$ cat src/rtl/onehot_scan_decoder.sv
// Registered N-to-2^N one-hot decoder with enable, direct-decode mode and an
// auto-scan mode that steps the index through every slot, holding each for DWELL cycles.
module onehot_scan_decoder #(
    parameter int unsigned SEL_W = 2,
    parameter int unsigned DWELL = 4
) (
    input  logic                     clk,
    input  logic                     rst,
    input  logic                     enable,
    input  logic                     mode,
    input  logic                     load,
    input  logic [SEL_W-1:0]         a,
    output logic [(1 << SEL_W)-1:0]  y,
    output logic [SEL_W-1:0]         idx,
    output logic                     wrap
);

    localparam int unsigned Y_W   = 1 << SEL_W;
    localparam int unsigned CNT_W = (DWELL > 1) ? $clog2(DWELL) : 1;
    localparam logic [CNT_W-1:0] CNT_LAST = CNT_W'(DWELL - 1);
    localparam logic [SEL_W-1:0] IDX_MAX  = '1;

    logic [Y_W-1:0]   y_q,    y_d;
    logic [SEL_W-1:0] idx_q,  idx_d;
    logic [CNT_W-1:0] cnt_q,  cnt_d;
    logic             wrap_q, wrap_d;
    logic             mode_q, mode_d;

    // Next-state: disabled cycles blank y and freeze idx/cnt/mode_q.
    always_comb begin
        idx_d  = idx_q;
        cnt_d  = cnt_q;
        mode_d = mode_q;
        wrap_d = 1'b0;
        y_d    = '0;

        if (enable) begin
            if (!mode) begin
                idx_d  = a;
                cnt_d  = '0;
                mode_d = 1'b0;
            end else begin
                // Load or first scan cycle after direct mode/reset restarts from a.
                if (load || !mode_q) begin
                    idx_d = a;
                    cnt_d = '0;
                end else if (cnt_q == CNT_LAST) begin
                    cnt_d  = '0;
                    idx_d  = idx_q + SEL_W'(1);
                    wrap_d = (idx_q == IDX_MAX);
                end else begin
                    cnt_d = cnt_q + CNT_W'(1);
                end
                mode_d = 1'b1;
            end
            y_d = Y_W'(1) << idx_d;
        end
    end

    always_ff @(posedge clk or posedge rst) begin
        if (rst) begin
            y_q    <= '0;
            idx_q  <= '0;
            cnt_q  <= '0;
            wrap_q <= 1'b0;
            mode_q <= 1'b0;
        end else begin
            y_q    <= y_d;
            idx_q  <= idx_d;
            cnt_q  <= cnt_d;
            wrap_q <= wrap_d;
            mode_q <= mode_d;
        end
    end

    assign y    = y_q;
    assign idx  = idx_q;
    assign wrap = wrap_q;

endmodule

$ cat config.mk
export PLATFORM = ihp-sg13g2
export DESIGN_NAME = onehot_scan_decoder
export DESIGN_NICKNAME = d
export VERILOG_FILES = /design/src/rtl/onehot_scan_decoder.sv
export SDC_FILE = /design/constraint.sdc
export NUM_CORES = 1
export LEC_CHECK = 0
export BUFFER_PORTS_ARGS = -buffer_cell sg13g2_buf_2
export CAP_MARGIN = 20
export CORE_AREA = 25 25 88 91
export CTS_CLUSTER_DIAMETER = 100
export DETAILED_ROUTE_END_ITERATION = 10
export DIE_AREA = 0 0 113 116
export GPL_TIMING_DRIVEN = 1
export SLEW_MARGIN = 10
export SYNTH_ARGS = -nofsm -noshare
export SYNTH_HDL_FRONTEND = slang
export SYNTH_SLANG_ARGS = --single-unit
$ cat constraint.sdc
create_clock -name clk -period 0.9 [get_ports clk]
set_input_delay 0.135 -clock clk [delete_from_list [all_inputs] [get_ports clk]]
set_output_delay 0.135 -clock clk [all_outputs]
set_load 0.05 [all_outputs]
==> results of run 1 <==
registers in the layout (all words and copies together) (netlist names):
register,cells
wrap,1
idx,2
y,4
cnt_q,2
mode_q,1
synthesized netlist by cell type:
master	count	share of area (%)
sg13g2_or2_1	1	0.94
sg13g2_a22oi_1	2	2.2
sg13g2_nand3b_1	3	3.9
sg13g2_nor2_1	2	1.5
sg13g2_buf_4	1	1.5
sg13g2_nand3_1	3	2.8
sg13g2_mux2_1	1	1.9
sg13g2_dfrbpq_1	10	51
sg13g2_a21oi_2	1	1.5
sg13g2_inv_1	5	2.8
sg13g2_o21ai_1	6	5.6
sg13g2_nand2_1	5	3.8
sg13g2_nor2_2	2	2.3
sg13g2_a21o_1	3	3.9
sg13g2_a21oi_1	3	2.8
sg13g2_nand4_1	1	1.1
sg13g2_and2_1	2	1.9
sg13g2_buf_8	1	2.4
sg13g2_xnor2_1	1	1.5
sg13g2_nand2b_1	1	0.94
sg13g2_nor3_1	3	2.8
sg13g2_buf_2	1	0.94
power groups by stage:
stage	registers (mW)	logic, mW	clock network (mW)
2_1_floorplan	0.682	0.0594	0
3_3_place_gp	0.651	0.130	0
3_5_place_dp	0.652	0.134	0
4_1_cts	0.642	0.134	0.167
5_1_grt	0.645	0.147	0.188
6_report	0.645	0.133	0.163
worst max-delay path by stage:
| stage | start | endpoint | slack (ns) |
|---|---|---|---|
| final | mode_q$_DFFE_PP0P_ | y[1]$_DFF_PP0_ | 0.07 |
| after global routing | cnt_q[1]$_DFFE_PP0P_ | y[2]$_DFF_PP0_ | 0.001 |
| after CTS | mode_q$_DFFE_PP0P_ | idx[0]$_DFFE_PP0P_ | 0.04 |
| after detailed placement | load | idx[0]$_DFFE_PP0P_ | 0.04 |
| after global placement | load | idx[0]$_DFFE_PP0P_ | 0.07 |
| after floorplan | idx[1]$_DFFE_PP0P_ | y[0]$_DFF_PP0_ | 0.02 |
cells by family (layout without fill, tap and decap cells):
kind of cell,count (synthesis),in the layout,synth area share (%)
muxes,1,1,1.88
DFF,10,10,50.8
and+or+nand+nor,23,23,22.0
xor gates and xnor gates,1,1,1.50
buffers and inverters,8,29,7.71
AOI/OAI and AO/OA,15,15,16.2
layer usage:
layer   global-route usage, %  part of all wire [%]  up-vias
Metal2                   6.40                    65      196
Metal3                   2.27                    34        2
Metal4                      0                  0.94        0
Metal1                      -                     -      248
Metal5                      0                     0        -
final cells by class:
cell class              count  area, µm²  share of cell area [%]
multi-input cells          40        401                    35.2
clock buffers               4       34.5                    3.03
flip-flops and latches     10        495                    43.5
inverters                   5       27.2                    2.39
repair buffers             20        181                    15.9
placed cells by master, fill, tap and decap left out, types with 3 or more instances in the layout:
cell,synthesis,final
sg13g2_o21ai_1,6,6
sg13g2_buf_1,0,4
sg13g2_nand3b_1,3,3
sg13g2_inv_1,5,5
sg13g2_dfrbpq_2,0,3
sg13g2_a21oi_1,3,3
sg13g2_buf_2,1,19
sg13g2_nand3_1,3,3
sg13g2_nand2_1,5,5
sg13g2_nor3_1,3,3
sg13g2_a21o_1,3,3
sg13g2_dfrbpq_1,10,7
worst max-delay path, delay by kind of cell (launching register included):
family | cells | cell delay, ns
simple gates | 3 | 0.23
buf+inv | 2 | 0.22
flops | 1 | 0.20
compound gates | 1 | 0.06
per-stage QoR:
step	worst slack (ns)	util [%]	hold slack [ns]
floorplan	0.0181	-	0.250
global placement	0.0739	27.2	0.301
detailed placement	0.0364	27.2	0.310
CTS	0.0402	28.1	0.172
global route	0.00145	28.4	0.159
finish	0.0678	28.4	0.174
repair_timing:
item,in CTS,in global routing
setup buffers,0,1
endpoints found under the setup margin,0,5
gates resized for setup,0,2
==> results.md, run 1 <==
Placed design:
- The count of buffers added on input and output ports is 13.
- The instance count after placement with tap cells included is 74.
- The placed wire-length estimate after detailed placement is 1510 µm.
- At the end of routability-driven placement, the weighted congestion stood at 0.472.
- The placed instance area is 1090 µm².

Power and ir drop:
- Overall power consumption after layout is estimated at 0.941 mW.
- Sequential cells burn 68.5% of the power.
- Net switching is 19.4% of the power.
- The internal power component is 0.759 mW.
- Per report_power, the combinational group accounts for 14.1% of the total.
- Dividing total power by cell area gives a power density of 826 nW/µm².
- The analysis attributes to cell leakage a power of 183 nW.
- Summed over all nets, the switching power comes to 0.182 mW.
- VDD sags by at most 2070 µV.
- In this run, the clock network consumes 17.3% of the power.

Layout:
- The area growth from synthesis to layout is 18.0%.
- Of the cells placed in the final design, the portion with a size suffix greater than 1 is 32.9%.
- After the last flow step, the layout net total stands at 87.
- The final instance count without filler cells is 79.
- The antenna diode instance count is 0.
- The finished cells cover 1140 µm².
- The fill cell instance count of the final layout is 280.

Floorplan:
- The die covers 13100 µm².
- Tap insertion was completed with 0 tapcells.
- The cell row count is 17.
- Once the floorplan was initialized, standard cells occupied 24.1% of the core.
- The die is 116 µm tall.
- The horizontal extent of the die is 113 µm.
- In this run the count of I/O pins placed on the die edge is 14.
- The core region is 4010 µm².

Run status:
- The run finished with clean final reports.

Setup path:
- The startpoint of the most critical register-to-register path is mode_q$_DFFE_PP0P_.
- The slowest cell on the critical path is sg13g2_dfrbpq_1.
- The worst setup path is launched from a flip-flop.
- Measured in cells, the most critical reg-to-reg path has a length of 6.
- The critical path in this run is classified as reg2reg.
- The signal on the critical path passes through nand3b_1 > buf_2 > buf_2 > nor2_2 > a22oi_1 > nor2_1.
- The register-to-register setup slack is 0.07 ns.
- In this run the worst path has a maximum fanout of 4.
- In this design, the stage delay of the slowest critical-path cell is 0.20 ns.
- The endpoint kind of the worst setup timing path is a flip-flop.
- Data on the critical path arrives at its endpoint at 0.86 ns.
- The required time at the worst-slack endpoint is 0.93 ns.
- The endpoint identified for the worst register-to-register timing path is y[1]$_DFF_PP0_.
- The cell that appears most often on the critical path is sg13g2_buf_2.

Flow run:
- The count of maximum capacitance violations is 0.

Detailed routing:
- The number of vias in the routed layout is 446.
- The total detailed-routing wirelength is 1800 µm.
- In this run, the number of DRC markers left after iteration 0 of detailed routing was 24.
- After detailed routing, the average wire length per cell comes to 22.8 µm.
- The post-route antenna net violation count is 0.
- The remaining design rule violation count is 0.
- The first detailed-routing pass took 4 iterations.
- The amount of wire on Metal3 after detailed routing is 613 µm.
- The routed length on Metal2 is 1170 µm.
- The ratio of routed vias to standard cells is 5.65.
- Detailed routing placed a total of 17 µm of wire on Metal4.

Synthesis:
- Summing every instance area after synthesis gives 965 µm².
- The unique cell type count in the Yosys netlist is 22.
- Synthesis produced 58 cells.
- The total of flip-flops plus latches after synthesis is 10.
- Dividing the synthesized area by the synthesized cell count gives 16.6 µm².
- For this run, the number of Yosys warnings is 1.
- The total nets after synthesis is 65.
- Summing the sequential cell areas from Yosys gives 50.8% of the chip area.

Global route:
- In the global route stage, overall resource usage came out at 2.06%.
- The wire length of the first global-routing pass is 2940 µm.
- The via count of the first global-routing pass is 466.
- The number of antenna violations at the first check in global routing came to 0.
- The total overflow reported by the global router is 0.
- Entering global routing, the biggest net connects 9 pins.

STA:
- The minimum clock period is 0.832 ns.
- Setup repair after global routing left no endpoint under its margin.
- The number of pins exceeding their max-slew limit in the final report was 0.
- The slew at the pin closest to its max-slew limit is 0.175 ns.
- The post-route clock skew is 0.00812 ns.
- The worst pin sits at a relative slew slack of 93.0%.
- Setup violations remaining at the end of the flow were counted as 0.
- The fraction of the cycle the final worst path needs is 92.5%.
- The number of failing hold endpoints at the final stage is 0.
- Derived from the worst setup path, the maximum achievable clock frequency is 1200 MHz.
- After routing, the total negative slack on setup checks comes to 0 ns.
- The number of max-fanout violations in the final report is 0.

Clock tree:
- The tree is rooted in a sg13g2_buf_2.
- The clock latency at the later pin of the worst-skew pair is 0.15 ns.
- The total of hold buffers inserted after clock tree synthesis is 0.
- The clock passes through at most 2 buffers.
- The clock transition at the registers of the reported paths is 0.06 ns.
- The number of H-tree levels is 1.
- The number of buffers inserted during clock tree synthesis is 3.
- The CTS tree is built.
- Counting every sink on the clock net gives 10.

Min path:
- The worst hold path was traced through 2 stages.
- The worst hold endpoint is mode_q$_DFFE_PP0P_.
- The startpoint identified for the worst hold timing path is mode.
- The tightest min-delay check is of the in2reg type.
(Power assumes the default switching activity.)
==> inputs of run 2 (changes only) <==
--- a/config.mk
+++ b/config.mk
@@ -8,6 +8,7 @@
 export BUFFER_PORTS_ARGS = -buffer_cell sg13g2_buf_2
 export CAP_MARGIN = 20
 export CORE_AREA = 25 25 88 91
+export CTS_BUF_LIST = sg13g2_buf_8 sg13g2_buf_16
 export CTS_CLUSTER_DIAMETER = 100
 export DETAILED_ROUTE_END_ITERATION = 10
 export DIE_AREA = 0 0 113 116
==> run 2 against run 1 <==
Against the previous run: critical path depth did not move; non-clock buffer count did not move; sequential power barely moved; cell count did not move; fmax rose by 2.4%; clock skew fell by 0.0054 ns; highest routed layer is now Metal3; wire length rose by 2.4%; first-iteration DRC count rose by 33%; core utilization rose by 1.0 points; hold slack improved by 0.037 ns; flip-flop and latch count did not move; register-to-register slack improved by 0.02 ns.
==> results.md, run 2 (synthesis results as in run 1) <==
Run status:
- The flow ran to the end, and the final reports show no timing, DRC or antenna violations.

Layout:
- The multi-input gate area in the final layout is 403 µm².
- The number of flip-flops under the largest register name is 4.
- Cells fill 29.5% of the core in the end.
- 0 antenna diodes ended up in the layout.
- The final layout net count is 87.
- The ratio of cells with drive above 1 in the final layout is 32.9%.
- The area growth from synthesis to layout is 22.4%.
- The count of cells in the finished layout, fillers not included, comes to 79.
- Summing all flip-flop and latch instances after layout gives 494 µm².
- In the layout the commonest cells are 16 x sg13g2_buf_2, 8 x sg13g2_dfrbpq_1, 6 x sg13g2_o21ai_1, 6 x sg13g2_inv_1, 5 x sg13g2_nand2_1.
- The fill cell instance count of the final layout is 277.
- The commonest non-fill, non-tap cell in the layout is sg13g2_buf_2.

Floorplan:
- 14 I/O pins were placed.
- In this run the horizontal extent of the chip is 113 µm.
- The die height is 116 µm.
- Once the floorplan was initialized, standard cells occupied 24.1% of the core.
- Row generation in the floorplan step produced 17 rows.
- The die covers 13100 µm².
- The core footprint is 4010 µm².
- For this floorplan the total number of well-tap instances is 0.

Power and ir drop:
- The switching share of total power is 18.0%.
- The relative contribution of the clock network to total power is 31.2%.
- IR analysis of the VDD net gives a maximum drop of 2400 µV.
- The fraction of power consumed by combinational cells is 11.8%.
- Internal power comes to 0.932 mW.
- For this design the total switching power over the nets is 0.204 mW.
- The power density relative to cell area is 962 nW/µm².
- Summed over all cells, the static leakage comes to 182 nW.
- The power share of the sequential group is 57.1%.

Setup path:
- Walking the worst path, the cells encountered are nand3b_1 > buf_2 > buf_2 > nor2_2 > a22oi_1 > nor2_1.
- Along the worst path, the maximum fanout reaches 4.
- The slowest stage of the critical path belongs to the cell sg13g2_dfrbpq_1.
- The register-to-register setup slack is 0.09 ns.
- The worst setup path is launched from a flip-flop.
- The startpoint of the most critical register-to-register path is mode_q$_DFFE_PP0P_.
- The worst setup path is of the reg2reg kind.
- The required time at the worst-slack endpoint is 0.90 ns.
- At the worst endpoint, the arrival time is 0.81 ns.
- The worst setup path is captured at a flip-flop.
- By instance count, the cell type seen most on the critical path is sg13g2_buf_2.
- The number of cells on the worst reg-to-reg path is 6.
- The endpoint identified for the worst register-to-register timing path is y[1]$_DFF_PP0_.
- The largest single stage delay on the critical path is 0.18 ns.

Detailed routing:
- Dividing the detail-routed wire length by the instance count gives 23.3 µm.
- The routed design uses 599 µm of Metal3 wire.
- The wire length on Metal4 is 0 µm.
- For this run, the detailed router's first-pass iteration total came to 3.
- In the routed design, unresolved DRC markers number 0.
- The routed design has 1840 µm of wire.
- The detailed router finished its first iteration with 32 violations.
- For this block, wires on Metal2 add up to 1240 µm.
- The number of vias in the routed layout is 436.
- The post-route antenna net violation count is 0.
- Using the TritonRoute via totals, the vias-per-cell ratio works out to 5.52.

Placed design:
- The routability-driven placement congestion ratio is 0.472.
- Once detailed placement completed, the half-perimeter wirelength came to 1510 µm.
- Before CTS, the worst setup slack after placement is 0.0364 ns.
- The instance count after placement with tap cells included is 74.
- Buffers placed on the I/O ports in this run total 13.

Min path:
- The worst hold path terminates at mode_q$_DFFE_PP0P_.
- In this run the most critical hold path is launched from mode.
- The class of the tightest hold or removal check is in2reg.
- The worst hold path passes through 2 cells.

STA:
- Setup repair after global routing left no endpoint under its margin.
- Derived from the worst setup path, the maximum achievable clock frequency is 1230 MHz.
- The minimum clock period is 0.812 ns.
- The total of endpoints with negative setup slack in the final report is 0.
- The worst path setup slack after routing is 0.0876 ns.
- The number of failing hold endpoints at the final stage is 0.
- The number of max-fanout violations in the final report is 0.
- The number of pins exceeding their max-slew limit in the final report was 0.
- The clock arrives with 0.00272 ns of skew.
- The fraction of the cycle the final worst path needs is 90.3%.
- The hold slack is 0.211 ns.
- Headroom to the max-slew limit came out at 92.9%.
- Adding up every negative setup slack in the final design gives 0 ns.
- The slew at the pin closest to its max-slew limit is 0.177 ns.

Clock tree:
- After clock tree synthesis, the flow added hold-fix buffers numbering 0.
- Counting along the longest clock path gives a buffer depth of 2.
- The CTS tree is built.
- After clock tree synthesis, the clock-pin slew on the worst setup and hold paths is 0.03 ns.
- The tree is rooted in a sg13g2_buf_8.
- Clock latency on the worst-skew pair, taken at its later pin, is 0.12 ns.
- The clock drives 10 sinks.
- CTS built an H-tree with a depth of 1.
- Counting the buffers created by CTS gives 3.

Global route:
- The first global-routing pass estimated 2970 µm of wire.
- The largest net degree at the start of global routing is 9.
- The total overflow reported by the global router is 0.
- The via count of the first global-routing pass is 465.
- The global-route usage over all layers is 2.12%.
- The number of antenna violations at the first check in global routing was 0.

Flow run:
- Max-cap violations in this run came to 0.
-- run 2: cell types whose count changed in the layout (fill, tap and decap cells not counted) --
cell / previous run / this run
sg13g2_dfrbpq_2: 3 / 2
sg13g2_dfrbpq_1: 7 / 8
sg13g2_and2_1: 2 / 1
sg13g2_inv_1: 5 / 6
sg13g2_buf_8: 0 / 3
sg13g2_buf_2: 19 / 16
sg13g2_and2_2: 0 / 1
sg13g2_buf_1: 4 / 3
-- run 2: power by group through the flow --
stage	registers [mW]	logic, mW	clock network, mW
5_1_grt	0.651	0.147	0.381
2_1_floorplan	0.682	0.0594	0
3_5_place_dp	0.652	0.134	0
4_1_cts	0.647	0.135	0.361
3_3_place_gp	0.651	0.130	0
6_report	0.648	0.133	0.354
-- run 2: final cells by class --
class | count | share of cell area, %
timing repair buffer | 20 | 15.4
clock buffer | 3 | 5.99
multi-input combinational | 40 | 34.1
sequential | 10 | 41.8
clock inverter | 1 | 0.461
inverter | 5 | 2.30
-- run 2: worst max-delay path: cells and delay by family (launching register included) --
| family | cells | cell delay, ns |
|---|---|---|
| flip-flops | 1 | 0.18 |
| buffers and inverters | 2 | 0.22 |
| AND/OR/NAND/NOR | 3 | 0.23 |
| AO/OA/AOI/OAI | 1 | 0.07 |
-- run 2: worst max-delay path by stage --
| stage | startpoint | endpoint | slack, ns | cells after the start |
|---|---|---|---|---|
| after floorplan | idx[1]$_DFFE_PP0P_ | y[0]$_DFF_PP0_ | 0.02 | 4 |
| after global placement | load | idx[0]$_DFFE_PP0P_ | 0.07 | 6 |
| after detailed placement | load | idx[0]$_DFFE_PP0P_ | 0.04 | 6 |
| after CTS | mode_q$_DFFE_PP0P_ | idx[0]$_DFFE_PP0P_ | 0.06 | 5 |
| after global routing | cnt_q[1]$_DFFE_PP0P_ | y[0]$_DFF_PP0_ | 0.01 | 4 |
| final | mode_q$_DFFE_PP0P_ | y[1]$_DFF_PP0_ | 0.09 | 6 |
-- run 2: timing repair --
action,4_1_cts,5_1_grt
gates resized for setup,0,2
endpoints found under the setup margin,0,3
setup buffers,0,1
-- run 2: per-stage QoR --
step,area (µm²),power (mW)
6_report,1180,1.14
5_1_grt,1180,1.18
4_1_cts,1170,1.14
3_5_place_dp,1090,0.786
3_3_place_gp,1090,0.781
2_1_floorplan,967,0.742
-- run 2: per-layer routing --
| metal | share of wire [%] | vias to the layer above | GRT usage (%) |
|---|---|---|---|
| Metal1 | - | 248 | - |
| Metal2 | 67 | 188 | 6.72 |
| Metal3 | 33 | 0 | 2.24 |
| Metal4 | 0 | 0 | 0 |
| Metal5 | 0 | - | 0 |
==> inputs of run 3 (changes only) <==
==> constraint.sdc (replaced) <==
create_clock -name clk -period 0.9 [get_ports clk]
set_input_delay 0.045 -clock clk [delete_from_list [all_inputs] [get_ports clk]]
set_output_delay 0.045 -clock clk [all_outputs]
set_load 0.05 [all_outputs]
==> run 3 against run 2 <==
Against the previous run: flip-flop and latch count unchanged; cell count shrank 1.3%; sequential share of layout area grew 0.50 points; fmax up 0.29%; critical path type unchanged; critical endpoint is now cnt_q[0]$_DFFE_PP0P_; largest power group unchanged.
==> results.md, run 3 (synthesis results as in run 1) <==
Run status:
- The flow ran to the end, and the final reports show no timing, DRC or antenna violations.

STA:
- The post-route clock skew is 0.000351 ns.
- The number of pins exceeding their max-slew limit in the final report was 0.
- The worst path setup slack after routing is 0.0900 ns.
- The number of failing hold endpoints at the final stage was 0.
- Setup repair after global routing left no endpoint under its margin.
- Setup violations remaining at the end of the flow were counted as 0.
- The achievable frequency is 1230 MHz.
- Summed over all failing endpoints, the final setup total negative slack is 0 ns.
- The number of max-fanout violations in the final report is 0.
- The fraction of the cycle the final worst path needs is 90.0%.
- Across all hold checks on the routed design, the worst slack comes to 0.120 ns.
- The minimum clock period is 0.810 ns.
- The slew at the pin closest to its max-slew limit is 0.172 ns.
- Measured against its own limit, the worst slew margin works out to 93.1%.

Clock tree:
- The number of buffers inserted during clock tree synthesis is 3.
- Clock tree synthesis found a total of 10 sinks.
- CTS built an H-tree with a depth of 1.
- After clock tree synthesis, the flow added hold-fix buffers numbering 0.
- The clock transition at the registers of the reported paths is 0.02 ns.
- In this run the clock root is driven by a sg13g2_buf_8.
- TritonCTS built the clock tree.
- The number of buffers on the longest clock path is 2.
- For the worst-skew pair, the clock arrives at the later sink with an insertion delay of 0.12 ns.

Detailed routing:
- The total detailed-routing wirelength is 1720 µm.
- The iteration count of the initial detailed-routing pass is 4.
- The ratio of routed vias to standard cells is 5.59.
- Detailed routing inserted a total of 436 vias.
- In this run, the number of DRC markers left after iteration 0 of detailed routing was 19.
- The average detailed-routed wire length per instance is 22.1 µm.
- The remaining design rule violation count is 0.
- The post-route antenna net violation count is 0.

Layout:
- At the end of the flow the core is filled with cells to 29.0%.
- The commonest non-fill, non-tap cell in the layout is sg13g2_buf_2.
- The register with the most flip-flops in the layout has 4 of them.
- Cells with a size suffix above 1 make up 29.5% of the layout.
- Once layout is done, the placed cells without fillers occupy 1160 µm².
- Fill cells in the final layout number 277.
- The number of antenna diodes in the final layout is 0.
- In the layout the commonest cells are 16 x sg13g2_buf_2, 9 x sg13g2_dfrbpq_1, 6 x sg13g2_o21ai_1, 6 x sg13g2_inv_1, 5 x sg13g2_nand2_1.
- The final instance count without filler cells is 78.
- The area growth from synthesis to layout is 20.5%.
- The final layout net count is 86.

Power and ir drop:
- Summing internal, switching and leakage power gives 1.13 mW.
- For this design the static power due to leakage is 182 nW.
- The maximum ir drop on the vdd rail is 1370 µV.
- For this design the ratio of total power to cell area is 974 nW/µm².

Placed design:
- At the end of routability-driven placement, the weighted congestion stood at 0.465.
- The count of buffers inserted at the top-level ports is 13.
- The worst slack after detailed placement is 0.0569 ns.
- Once detailed placement completed, the half-perimeter wirelength came to 1430 µm.
- After detailed placement, the total cell area comes to 1090 µm².
- Counting tap cells, the placed design contains a total of 74 instances.

Setup path:
- Together, buffers and inverters on the worst path number 2.
- The worst setup path is launched from a flip-flop.
- The largest individual stage delay along the critical path comes from the cell sg13g2_dfrbpq_1.
- The setup path with the least slack is of type reg2reg.
- The most numerous cell type found on the critical path is sg13g2_buf_2.
- The endpoint kind of the worst setup timing path is a flip-flop.
- The required time at the worst-slack endpoint is 0.91 ns.
- Broken down by cell family, the worst path's largest delay share belongs to buffers and inverters.
- The signal on the critical path passes through nand3b_1 > buf_2 > buf_2 > nor3_1 > a21o_1.
- For the worst setup path, the data arrival time is 0.82 ns.
- The largest driver fanout on the critical path is 8.
- The largest single stage delay on the critical path is 0.18 ns.

Floorplan:
- The core footprint is 4010 µm².
- The die covers 13100 µm².
- The tap cell count is 0.
- The effective utilization at floorplan is 24.1%.
- In this run the core area contains 17 standard-cell rows.
- The horizontal extent of the die is 113 µm.
- The floorplan step set the die height to 116 µm.
- The number of primary I/O pins is 14.

Global route:
- The largest net degree at the start of global routing is 9.
- The via count of the first global-routing pass came to 471.
- The total overflow reported by the global router is 0.
- The first global-routing pass estimated 2770 µm of wire.
- Global routing used 2.00% of the available tracks across all layers.
- The number of antenna violations at the first check in global routing is 0.

Flow run:
- The count of maximum capacitance violations is 0.

Min path:
- The class of the tightest hold or removal check is in2reg.
run 3: changes by cell type in the layout (fill, tap and decap cells not counted):
cell,change
sg13g2_and2_1,+1
sg13g2_and2_2,-1
sg13g2_buf_4,-1
sg13g2_dfrbpq_1,+1
sg13g2_dfrbpq_2,-1
run 3: power by group:
part	internal [mW]	switching, mW
clock network	0.248	0.109
registers	0.632	0.0127
logic	0.0480	0.0828
total	0.929	0.204
run 3: repair_timing:
item                       in CTS  in global routing
setup endpoints to repair       0                  5
setup buffers                   0                  0
resized for setup               0                  1
run 3: worst paths after layout:
check	startpoint	end	slack, ns	cells after the start
setup / recovery	mode_q$_DFFE_PP0P_	cnt_q[0]$_DFFE_PP0P_	0.09	5
hold / removal	mode	mode_q$_DFFE_PP0P_	0.12	2
setup reg to reg	mode_q$_DFFE_PP0P_	cnt_q[0]$_DFFE_PP0P_	0.09	5
hold reg to reg	mode_q$_DFFE_PP0P_	mode_q$_DFFE_PP0P_	0.32	1
max in group asynchronous	rst	cnt_q[1]$_DFFE_PP0P_	0.56	3
min in group asynchronous	rst	y[3]$_DFF_PP0_	0.15	2
run 3: final cells by class:
class,count,area [µm²],area share (%)
clock buffers,3,70.8,6.08
multi-input cells,40,401,34.5
inverters,5,27.2,2.34
repair buffers,19,167,14.4
clock inverters,1,5.44,0.468
flip-flops and latches,10,492,42.3
run 3: worst register-to-register path, stage by stage (launching register included):
cell             delay [ns]
sg13g2_dfrbpq_1        0.18
sg13g2_nand3b_1        0.08
sg13g2_buf_2           0.12
sg13g2_buf_2           0.12
sg13g2_nor3_1          0.10
sg13g2_a21o_1          0.09
run 3: routing by layer:
layer   global-route usage [%]  wire length [µm]
Metal2                    5.59              1110
Metal5                       0                 0
Metal4                       0                 5
Metal3                    2.69               610
